**config.mk**
```make
export PLATFORM = ihp-sg13g2
export DESIGN_NAME = dt_bin2bcd_converter
export DESIGN_NICKNAME = d
export VERILOG_FILES = /design/src/rtl/dt_bin2bcd_converter.sv
export SDC_FILE = /design/constraint.sdc
export NUM_CORES = 1
export LEC_CHECK = 0
export ABC_AREA = 1
export BUFFER_PORTS_ARGS = -buffer_cell sg13g2_buf_1
export CORE_MARGIN = 35
export CORE_UTILIZATION = 40
export DETAILED_ROUTE_END_ITERATION = 12
export PLACE_DENSITY_LB_ADDON = 0.25
export SLEW_MARGIN = 15
export SYNTH_ARGS = -nofsm -noshare
export SYNTH_HDL_FRONTEND = slang
export SYNTH_SLANG_ARGS = --single-unit
```
**constraint.sdc**
```tcl
create_clock -name clk -period 4.2 [get_ports clk]
set_input_delay 0.42 -clock clk [delete_from_list [all_inputs] [get_ports clk]]
set_output_delay 0.42 -clock clk [all_outputs]
set_load 0.01 [all_outputs]
```
**src/rtl/dt_bin2bcd_converter.sv**
```systemverilog
// Sequential 32-bit binary (signed/unsigned) to 8-digit packed BCD converter using shift-add-3.
// Optional build macro BIN2BCD_SATURATE_EN: on overflow bcd_out saturates to 32'h99999999.
module dt_bin2bcd_converter #(
    parameter logic [7:0] NEG_CODE = 8'h01,
    parameter logic [7:0] POS_CODE = 8'h00
) (
    input  logic        clk,
    input  logic        reset,
    input  logic        start,
    input  logic        signed_mode,
    input  logic [31:0] bin_in,
    output logic        busy,
    output logic        done,
    output logic [31:0] bcd_out,
    output logic [7:0]  sign_out,
    output logic        overflow
);

    typedef enum logic [1:0] {
        ST_IDLE  = 2'd0,
        ST_SHIFT = 2'd1,
        ST_DONE  = 2'd2
    } state_t;

    function automatic logic [39:0] add3_digits(input logic [39:0] acc);
        logic [39:0] res;
        res = acc;
        for (int i = 0; i < 10; i++) begin
            if (acc[4*i +: 4] >= 4'd5) begin
                res[4*i +: 4] = acc[4*i +: 4] + 4'd3;
            end else begin
                res[4*i +: 4] = acc[4*i +: 4];
            end
        end
        return res;
    endfunction

    state_t      state_q, state_d;
    logic        busy_q, busy_d;
    logic        done_q, done_d;
    logic [31:0] mag_q, mag_d;
    logic [39:0] acc_q, acc_d;
    logic [4:0]  cnt_q, cnt_d;
    logic        neg_q, neg_d;
    logic [31:0] bcd_q, bcd_d;
    logic [7:0]  sign_q, sign_d;
    logic        ovf_q, ovf_d;

    logic        load_s;
    logic        last_s;
    logic        neg_in_s;
    logic [31:0] mag_in_s;
    logic [39:0] acc_adj_s;
    logic [39:0] acc_next_s;
    logic [31:0] mag_next_s;

    // State and handshake register
    always_ff @(posedge clk or negedge reset) begin
        if (!reset) begin
            state_q <= ST_IDLE;
            busy_q  <= 1'b0;
            done_q  <= 1'b0;
        end else begin
            state_q <= state_d;
            busy_q  <= busy_d;
            done_q  <= done_d;
        end
    end

    // Next-state logic
    always_comb begin
        state_d = state_q;
        case (state_q)
            ST_IDLE: begin
                if (start) state_d = ST_SHIFT;
                else       state_d = ST_IDLE;
            end
            ST_SHIFT: begin
                if (cnt_q == 5'd0) state_d = ST_DONE;
                else               state_d = ST_SHIFT;
            end
            ST_DONE: state_d = ST_IDLE;
            default: state_d = ST_IDLE;
        endcase
    end

    // Handshake outputs are registered copies of the upcoming state
    always_comb begin
        busy_d = 1'b0;
        done_d = 1'b0;
        case (state_d)
            ST_SHIFT: busy_d = 1'b1;
            ST_DONE:  done_d = 1'b1;
            default: begin
                busy_d = 1'b0;
                done_d = 1'b0;
            end
        endcase
    end

    // Datapath: operand capture, one add-3/shift step per cycle, result update on the last step
    always_comb begin
        load_s     = (state_q == ST_IDLE) && start;
        last_s     = (state_q == ST_SHIFT) && (cnt_q == 5'd0);
        neg_in_s   = signed_mode & bin_in[31];
        mag_in_s   = neg_in_s ? (~bin_in + 32'd1) : bin_in;
        acc_adj_s  = add3_digits(acc_q);
        acc_next_s = {acc_adj_s[38:0], mag_q[31]};
        mag_next_s = {mag_q[30:0], 1'b0};

        mag_d  = mag_q;
        acc_d  = acc_q;
        cnt_d  = cnt_q;
        neg_d  = neg_q;
        bcd_d  = bcd_q;
        sign_d = sign_q;
        ovf_d  = ovf_q;

        if (load_s) begin
            mag_d = mag_in_s;
            acc_d = 40'd0;
            cnt_d = 5'd31;
            neg_d = neg_in_s;
        end else if (state_q == ST_SHIFT) begin
            mag_d = mag_next_s;
            acc_d = acc_next_s;
            cnt_d = (cnt_q == 5'd0) ? 5'd0 : (cnt_q - 5'd1);
        end else begin
            mag_d = mag_q;
            acc_d = acc_q;
        end

        if (last_s) begin
            ovf_d  = (acc_next_s[39:32] != 8'd0);
            sign_d = neg_q ? NEG_CODE : POS_CODE;
`ifdef BIN2BCD_SATURATE_EN
            bcd_d  = ovf_d ? 32'h9999_9999 : acc_next_s[31:0];
`else
            bcd_d  = acc_next_s[31:0];
`endif
        end else begin
            bcd_d = bcd_q;
        end
    end

    // Datapath and result registers
    always_ff @(posedge clk or negedge reset) begin
        if (!reset) begin
            mag_q  <= 32'd0;
            acc_q  <= 40'd0;
            cnt_q  <= 5'd0;
            neg_q  <= 1'b0;
            bcd_q  <= 32'd0;
            sign_q <= POS_CODE;
            ovf_q  <= 1'b0;
        end else begin
            mag_q  <= mag_d;
            acc_q  <= acc_d;
            cnt_q  <= cnt_d;
            neg_q  <= neg_d;
            bcd_q  <= bcd_d;
            sign_q <= sign_d;
            ovf_q  <= ovf_d;
        end
    end

    assign busy     = busy_q;
    assign done     = done_q;
    assign bcd_out  = bcd_q;
    assign sign_out = sign_q;
    assign overflow = ovf_q;

endmodule
```
; Word-level counts from Yosys, hierarchy flattened
; Index checks and enable logic that the tools add are counted.
[op_classes]
n_addsub = 12
order_cmp = 10
eq_ne = 3
muxes = 24
n_bitwise = 2
reduce_logical = 6
[op_table]
columns = cell, count
row1 = $mux 32, 3
row2 = $mux 40, 2
row3 = $ge 4x3->1 const B, 10
row4 = $add 4x2->4 const B, 9
row5 = $mux 4, 9
row6 = $add 32x1->32 const B, 1
row7 = $not 32->32, 1
row8 = $mux 5, 3
row9 = $reduce_bool 8->1, 1
row10 = $logic_not 5->1, 1
row11 = $sub 5x1->5 const B, 1
row12 = $eq 2x1->1 const B, 2
row13 = $mux 1, 4
row14 = $pmux 2 s2, 1
row15 = $add 3x2->3 const B, 1
row16 = $mux 3, 1
row17 = $eq 2x2->1 const B, 1
row18 = $logic_and 1x1->1, 2
row19 = $logic_not 2->1, 1
row20 = $mux 2, 1
row21 = $reduce_bool 2->1, 1
row22 = $and 1x1->1, 1
[word_totals]
ff_bits = 123
output_inout_bits = 43
wordCells = 67

; Logic depth before layout (Yosys ltp)
; Gate-level depths: netlist (run 1).
[depth]
ltp_word = 5
mapped_depth = 13
mapped_depth_nobuf = 13

; Least setup slack after synthesis (run 1)
; Ideal clock, no wire load.
[synth_path]
path_kind = input-to-reg
start = in bin_in[0]
end = reg mag_q[31]
arrival_time_ns = 1.738
setup_slack_ns = 2.344
path_stages = 12
path_cell_list = nor2_2 -> nand4_1 -> nor3_2 -> nand4_1 -> nor3_2 -> nand4_1 -> buf_4 -> nor3_2 -> nand3_1 -> o21ai_1 -> nand2_1 -> nand2_1
[synth_via]
elab_chain_cells = 4
[synth_lines]
columns = item, line
row1 = from (decl), 11  ; input logic [31:0] bin_in,
row2 = $not 32->32, 106  ; mag_in_s = neg_in_s ? (~bin_in + 32'd1) : bin_in;
row3 = $add 32x1->32, 106
row4 = $mux 32, 106
row5 = $mux 32, 119  ; if (load_s) begin
row6 = to (signal assigned), 157  ; mag_q <= mag_d;
row7 = to (decl), 41  ; logic [31:0] mag_q, mag_d;
; No other way between the ends.
; A chain may end at the register's enable or synchronous reset.

; Final worst setup path (run 1)
; Same ends and word-level chain as after synthesis.

==> impl_metrics.tcl, run 1 <==
set metrics [dict create \
    cts_tree "built" \
    cts_buffers 49 \
    ys_warn_count 1 \
    gr-usage-metal3 0.0865 \
    critical_path.endpoint_type "flop" \
    postPlaceCellArea_sq_um 11200 \
    ys_types 22 \
    period_needed_ns 2.01 \
    finClkSkew_ns 0.0116 \
    final_max_slew_viol_count 0 \
    worstPathRequired_ns 4.44 \
    routed_wirelength_mm 20.9 \
    grt_max_degree 17 \
    gp_congestion 0.537 \
    hold_end "mag_q[0]" \
    crit_type "in2reg" \
    tightest_slew_ns 0.368 \
    dieArea_sq_um 53800 \
    cts_max_level 5 \
    yosysTopAreaCell "dfrbpq_1" \
    wl_metal2_mm 10.8 \
    grt_usage 0.0506 \
    r2r_cells 8 \
    drive_gt1_frac 0.0647 \
    antenna_cells 0 \
    drv_fanout 1 \
    cpPeakStageDelay_ns 0.31 \
    cts_root_buf "buf_8" \
    grt_pass1_wl_mm 32.7 \
    critPathArrivalTime_ns 2.25 \
    ant_nets 0 \
    hold_path_class "in2reg" \
    die_h_microns 232 \
    core-area_sq_um 25700 \
    p_leak_nw 889 \
    vias_per_cell 5.94 \
    rsz0062_at_grt "false" \
    clk_pin_slew_ns 0.02 \
    ios 79 \
    worstSkewPairLatency_ns 0.36 \
    r2r-start "state_q[0]" \
    cap_viol_max_count 0 \
    nFillCells 1473 \
    initial_core_util 0.408 \
    hold-worst-slack_ns 0.278 \
    wl_per_cell_microns 25.1 \
    nWellTaps 0 \
    outcome "finished, violations left" \
    top_usage_layer "Metal2" \
    gr-usage-metal4 0.000316 \
    period_share 0.478 \
    die_width_microns 232 \
    setup_viol 0 \
    hpwl_mm 15.8 \
    max_freq_ghz 0.498 \
    num_vias 4953 \
    crit_slowest_cell "nand4_1" \
    rows 42 \
    max_slew_margin 0.853 \
    wl_metal3_mm 9.84 \
    critical_path.cell_chain "buf_1 > nor2_2 > nand4_1 > nor3_2 > nand4_1 > nor3_2 > nand4_1 > nor3_2 > nand3_1 > o21ai_1 > nand2_1 > nand2_1" \
    violations "max-fanout violations" \
    area_growth_pct 21.7 \
    synth.area.top_cells "dfrbpq_1, o21ai_1, nand2_1" \
    cts_resized 0 \
    syn_area_sq_um 10500 \
    holdBufCountCts 0 \
    start_kind "primary input" \
    layout.nets 858 \
    grt_use_metal2 0.118 \
    post-route-drc-count 0 \
    hold_viol 0 \
    synth_seq_cells 114 \
    whs_path_depth 3 \
    synthCells 674 \
    dr.pass1.iters 6 \
    r2r_slack_ns 2.28 \
    crit_fanout 7 \
    metal4_length_microns 265 \
    finalSetupTns_ns 0 \
    io_buffers 71 \
    grt_pass1_vias 5087 \
    postCtsSetupBuffers 0 \
    power_density_nw_per_um2 417 \
    clock_path_buffers 3 \
    gr-total-overflow 0 \
    synth_top_area_share 0.533 \
    cts_sinks 114 \
    min_from "bin_in[0]" \
    peakVddDrop_uv 13200 \
    drt_first_iter_violations 188 \
    worstReg2RegEnd "bcd_out[8]" \
    antenna_found_initial 0 \
    final_cell_area_sq_um 12800 \
    syn_avg_cell_area_sq_um 15.6 \
    ys_seq_area_frac 0.533 \
]
[layout make-up]
| cell class | instances | area, sq um | area share |
|---|---|---|---|
| Multi-Input combinational cell | 447 | 4210 | 0.330 |
| Timing Repair Buffer | 127 | 922 | 0.0722 |
| Clock buffer | 49 | 1500 | 0.118 |
| Sequential cell | 114 | 5580 | 0.438 |
| Tie cell | 7 | 50.8 | 0.00398 |
| Inverter | 76 | 415 | 0.0326 |
| Clock inverter | 14 | 76.2 | 0.00597 |
[worst max path at each step]
stage                   start   endpoint  slack [ns]  cells past startpoint
finish              bin_in[0]  mag_q[31]        2.19                     12
global route        bin_in[0]  mag_q[31]        1.98                     12
CTS                 bin_in[0]  mag_q[31]        2.24                     12
detailed placement  bin_in[0]  mag_q[31]        1.86                     12
global placement    bin_in[0]  mag_q[31]        1.94                     12
floorplan           bin_in[0]  mag_q[31]        2.34                     12
[flip-flops by register name, summed over array words and instances (netlist names)]
| signal | flops |
|---|---|
| sign_out | 1 |
| overflow | 1 |
| acc_q | 40 |
| bcd_out | 32 |
| cnt_q | 5 |
| state_q | 1 |
| neg_q | 1 |
| done | 1 |
| mag_q | 32 |
[power breakdown]
| part | internal, mW | total [mW] | switching, mW |
|---|---|---|---|
| Clock | 1.14 | 1.58 | 0.446 |
| Combinational | 0.516 | 1.31 | 0.792 |
| Sequential | 2.23 | 2.43 | 0.197 |
[worst max-delay path: cells and delay by family]
family / cells / cell delay (ns)
buffers and inverters: 1 / 0.08
and+or+nand+nor: 10 / 1.60
AOI/OAI and AO/OA: 1 / 0.14
[per-stage QoR]
step / cells / power, mW / setup slack (ns) / utilization
6_report: 834 / 5.32 / 2.19 / 0.497
5_1_grt: 834 / 5.62 / 1.98 / 0.497
4_1_cts: 834 / 5.36 / 2.24 / 0.497
3_5_place_dp: 771 / 3.75 / 1.86 / 0.435
3_3_place_gp: 771 / 3.70 / 1.94 / 0.435
2_1_floorplan: 680 / 3.33 / 2.34 / -
[layer usage]
metal / part of all wire / vias up
Metal2: 0.52 / 2268
Metal5: 0 / -
Metal1: - / 2632
Metal4: 0.013 / 0
Metal3: 0.47 / 53
[Yosys cell counts]
library cell / number
nand3_1: 17
nor2_1: 40
o21ai_1: 137
nor3_2: 3
xor2_1: 2
nand2b_1: 5
nand3b_1: 1
buf_4: 1
nor2_2: 1
a21oi_1: 33
nand4_1: 5
mux2_1: 25
nand2_1: 121
a22oi_1: 24
dfrbpq_1: 114
xnor2_1: 24
inv_1: 75
tielo: 1
buf_1: 35
inv_2: 1
nor2b_1: 4
nor3_1: 5
[placed cells by master (no fill, tap or decap)]
cell type,Yosys,routed
nor2_2,1,1
dfrbpq_1,114,114
nor2b_1,4,4
tielo,1,7
o21ai_1,137,137
nand3_1,17,17
nor3_2,3,3
mux2_1,25,25
buf_8,0,33
a21oi_1,33,33
buf_16,0,16
a22oi_1,24,24
nor3_1,5,5
buf_1,35,127
nor2_1,40,40
xor2_1,2,2
nand3b_1,1,1
nand2_1,121,121
xnor2_1,24,24
nand2b_1,5,5
nand4_1,5,5
inv_1,75,89
inv_2,1,1
[cell families (layout without fill, tap and decap cells)]
| family | count (synthesis) | count (layout) | synth area share |
|---|---|---|---|
| simple gates | 202 | 202 | 0.150 |
| xor+xnor | 26 | 26 | 0.0360 |
| compound gates | 194 | 194 | 0.172 |
| buf+inv | 112 | 266 | 0.0652 |
| flops | 114 | 114 | 0.533 |
| mux | 25 | 25 | 0.0433 |
| other cells | 1 | 7 | 0.000692 |
(Power assumes the default switching activity.)
==> run 2, diff against run 1 <==
- clock period: 4.2 -> 2 ns (I/O delays scaled with it)
==> impl_metrics.tcl, run 2 (same netlist as run 1, synthesis figures left out) <==
set metrics [dict create \
    outcome "finished, violations left" \
    violations "max-fanout violations" \
    crit_family "simple AND/OR/NAND/NOR gates" \
    core-area_sq_um 25700 \
    antenna_found_initial 0 \
    finClkSkew_ns 0.00474 \
    path_buf_inv 4 \
    grt_pass1_wl_mm 33.1 \
    critical_path.endpoint_type "flop" \
    hold_end "mag_q[0]" \
    vias_per_cell 5.96 \
    max_freq_ghz 0.571 \
    cts_max_level 5 \
    dr.pass1.iters 4 \
    layout.nets 865 \
    cts_root_buf "buf_8" \
    rsz0062_at_grt "false" \
    critical_path.cell_chain "nor3_1 > inv_1 > nor3_1 > inv_1 > nor2_1 > inv_1 > buf_1 > o21ai_1" \
    cts_tree "built" \
    die_width_microns 232 \
    placedCellCount 778 \
    nWellTaps 0 \
    ant_nets 0 \
    drive_gt1_frac 0.0654 \
    ios 79 \
    period_needed_ns 1.75 \
    crit_top_cell "inv_1" \
    cts_resized 0 \
    cts_sinks 114 \
    grt_max_degree 17 \
    die_h_microns 232 \
    hpwl_mm 16.3 \
    holdBufCountCts 0 \
    cpPeakStageDelay_ns 0.39 \
    power_density_nw_per_um2 871 \
    tightest_slew_ns 0.498 \
    initial_core_util 0.408 \
    hold_viol 0 \
    rows 42 \
    final_max_slew_viol_count 0 \
    grt_usage 0.0519 \
    r2r_cells 8 \
    grt_pass1_vias 5216 \
    whs_path_depth 3 \
    setup_slack_ns 0.248 \
    largest_reg_flops 40 \
    clk_pin_slew_ns 0.02 \
    wl_per_cell_microns 25.2 \
    fin_util 0.499 \
    fin_cells 841 \
    clock_path_buffers 3 \
    num_vias 5016 \
    gr-total-overflow 0 \
    r2r-start "cnt_q[0]" \
    min_from "bin_in[0]" \
    area_growth_pct 22.2 \
    crit_slowest_cell "nor2_1" \
    peakVddDrop_uv 9970 \
    p_leak_nw 892 \
    finalSetupTns_ns 0 \
    max_slew_margin 0.801 \
    hold-worst-slack_ns 0.0662 \
    drv_fanout 1 \
    hold_path_class "in2reg" \
    postCtsSetupBuffers 0 \
    critPathArrivalTime_ns 1.99 \
    place_ws_ns 0.0154 \
    crit_type "reg2reg" \
    worstReg2RegEnd "bcd_out[30]" \
    dieArea_sq_um 53800 \
    start_kind "flop" \
    io_buffers 71 \
    drt_first_iter_violations 239 \
    cts_buffers 49 \
    gp_congestion 0.538 \
    antenna_cells 0 \
    post-route-drc-count 0 \
    setup_viol 0 \
    period_share 0.876 \
    cap_viol_max_count 0 \
    final_common_cell "o21ai_1" \
    worstSkewPairLatency_ns 0.36 \
    routed_wirelength_mm 21.2 \
    crit_fanout 8 \
    worstPathRequired_ns 2.23 \
    r2r_slack_ns 0.25 \
    top_register "acc_q" \
    layout.cells.most_common_list "o21ai_1, buf_1, nand2_1, dfrbpq_1, inv_1" \
]
## run 2: metrics by stage
stage	area, sq um	power, mW
finish	12800	11.2
global route	12800	11.8
CTS	12800	11.2
detailed placement	11200	7.91
global placement	11200	7.78
floorplan	10500	6.98
## run 2: final cells by class
type | instances | area, sq um
Clock buffer | 49 | 1500
Fill cell | 1441 | 12900
Clock inverter | 14 | 76.2
Sequential cell | 114 | 5580
Multi-Input combinational cell | 447 | 4210
Tie cell | 7 | 50.8
Timing Repair Buffer | 134 | 974
Inverter | 76 | 415
## run 2: how the worst max path moves through the flow
stage	from	end	slack (ns)	cells past startpoint
4_1_cts	cnt_q[0]	bcd_out[6]	0.23	8
3_5_place_dp	bin_in[0]	mag_q[24]	0.02	14
2_1_floorplan	bin_in[0]	mag_q[31]	0.36	12
6_report	cnt_q[0]	bcd_out[30]	0.25	8
5_1_grt	cnt_q[0]	bcd_out[30]	0.02	8
3_3_place_gp	bin_in[0]	mag_q[24]	0.13	14
## run 2: metal layers
metal,routed length [microns],track usage
Metal2,10700,0.119
Metal5,0,0
Metal3,10100,0.0909
Metal4,392,0
## run 2: worst register-to-register path: stages (launching register included)
cell      delay, ns
dfrbpq_1       0.21
nor3_1         0.19
inv_1          0.06
nor3_1         0.09
inv_1          0.07
nor2_1         0.39
inv_1          0.31
buf_1          0.18
o21ai_1        0.11
## run 2: report_power, final
group	internal [mW]	total, mW	switching [mW]
Combinational	1.09	2.77	1.68
Clock	2.39	3.29	0.908
Sequential	4.69	5.10	0.410
==> run 3, diff against run 2 <==
- PLACE_DENSITY: unset -> 0.59
- PLACE_DENSITY_LB_ADDON: 0.25 -> unset
==> impl_metrics.tcl, run 3 (same netlist as run 1, synthesis figures left out) <==
set metrics [dict create \
    holdBufCountCts 0 \
    max_freq_ghz 0.615 \
    crit_family "simple AND/OR/NAND/NOR gates" \
    final_max_slew_viol_count 0 \
    dieArea_sq_um 53800 \
    crit_slowest_cell "nand4_1" \
    cap_viol_max_count 0 \
    whs_path_depth 3 \
    cts_sinks 114 \
    layout.cells.most_common_list "o21ai_1, buf_1, nand2_1, dfrbpq_1, inv_1" \
    critical_path.cell_chain "buf_1 > nor2_2 > nand4_1 > nor3_2 > nand4_1 > nor3_2 > nand4_1 > buf_1 > nor2_1 > inv_1 > o21ai_1 > nand2b_1 > nand3_1 > nand2_1" \
    antenna_cells 0 \
    core-area_sq_um 25700 \
    crit_type "in2reg" \
    grt_usage 0.0515 \
    critPathArrivalTime_ns 1.87 \
    ios 79 \
    worstPathRequired_ns 2.24 \
    period_needed_ns 1.63 \
    start_kind "primary input" \
    layout.nets 863 \
    grt_max_degree 17 \
    rsz0062_at_grt "false" \
    cts_tree "built" \
    clk_pin_slew_ns 0.02 \
    top_register "acc_q" \
    r2r_cells 8 \
    worstSkewPairLatency_ns 0.36 \
    io_buffers 71 \
    initial_core_util 0.408 \
    outcome "finished, violations left" \
    setup_viol 0 \
    postCtsSetupBuffers 0 \
    ant_nets 0 \
    crit_fanout 4 \
    die_h_microns 232 \
    crit_top_cell "nand4_1" \
    final_common_cell "o21ai_1" \
    peakVddDrop_uv 13500 \
    max_slew_margin 0.889 \
    tightest_slew_ns 0.278 \
    grt_pass1_vias 5157 \
    finalPower_mw 11.1 \
    clock_path_buffers 3 \
    antenna_found_initial 0 \
    gr-total-overflow 0 \
    cts_buffers 49 \
    nWellTaps 0 \
    finalSetupTns_ns 0 \
    cts_resized 0 \
    largest_reg_flops 40 \
    cp_num_cells 14 \
    period_share 0.813 \
    cpPeakStageDelay_ns 0.21 \
    path_buf_inv 3 \
    area_growth_pct 22.1 \
    dr.pass1.iters 4 \
    power_density_nw_per_um2 871 \
    drt_first_iter_violations 245 \
    vias_per_cell 6.00 \
    rows 42 \
    p_leak_nw 882 \
    hold_viol 0 \
    finClkSkew_ns 0.00515 \
    hpwl_mm 16.2 \
    post-route-drc-count 0 \
    num_vias 5030 \
    gp_congestion 0.534 \
    grt_pass1_wl_mm 33.0 \
    cts_root_buf "buf_8" \
    hold_path_class "in2reg" \
    routed_wirelength_mm 21.0 \
    drv_fanout 1 \
    critical_path.endpoint_type "flop" \
    wl_per_cell_microns 25.0 \
    cts_max_level 5 \
    violations "max-fanout violations" \
    die_width_microns 232 \
    drive_gt1_frac 0.0644 \
]
-- run 3: cell count changes in the layout (fill, tap and decap cells not counted), sizes merged --
cell and change:
buf -2
-- run 3: final timing paths --
check / start / endpoint / slack [ns]
setup / recovery: bin_in[0] / mag_q[24] / 0.37
hold reg to reg: bcd_out[18] / bcd_out[18] / 0.28
setup reg to reg: cnt_q[1] / bcd_out[30] / 0.57
min in group asynchronous: reset / mag_q[9] / 0.31
max in group asynchronous: reset / bcd_out[8] / 1.31
hold / removal: bin_in[26] / mag_q[26] / 0.06
-- run 3: stage by stage --
| stage | instances | hold WS (ns) | cell area [sq um] | utilization | worst slack (ns) |
|---|---|---|---|---|---|
| global route | 839 | 0.0645 | 12800 | 0.498 | 0.200 |
| detailed placement | 776 | 0.280 | 11200 | 0.437 | 0.0312 |
| CTS | 839 | 0.0403 | 12800 | 0.498 | 0.400 |
| finish | 839 | 0.0620 | 12800 | 0.498 | 0.373 |
| global placement | 776 | 0.277 | 11200 | 0.437 | 0.0939 |
| floorplan | 680 | 0.268 | 10500 | - | 0.364 |
-- run 3: worst reg2reg max path, stage delays in order, from the launching register on --
cell and delay (ns):
dfrbpq_1 0.21, nor3_1 0.19, inv_1 0.06, nor3_1 0.08, inv_1 0.06, nor2_1 0.21
inv_1 0.20, buf_1 0.18, o21ai_1 0.12
-- run 3: cell type report --
cell class | instances | area (sq um)
tie cells | 7 | 50.8
flip-flops and latches | 114 | 5580
inverters | 76 | 415
fillers | 1489 | 12900
clock inverters | 14 | 76.2
clock buffers | 49 | 1500
multi-input cells | 447 | 4210
repair buffers | 132 | 958
-- run 3: report_power, final --
part	internal (mW)	switching [mW]	total, mW
Combinational	1.09	1.67	2.76
Clock	2.39	0.909	3.29
Sequential	4.69	0.407	5.10
Total	8.16	2.99	11.1
-- run 3: layer usage --
layer	share of wire	global-route usage	wire length, microns
Metal3	0.48	0.0902	10100
Metal2	0.50	0.118	10500
Metal5	0.00043	0	9
Metal4	0.020	0.000395	412
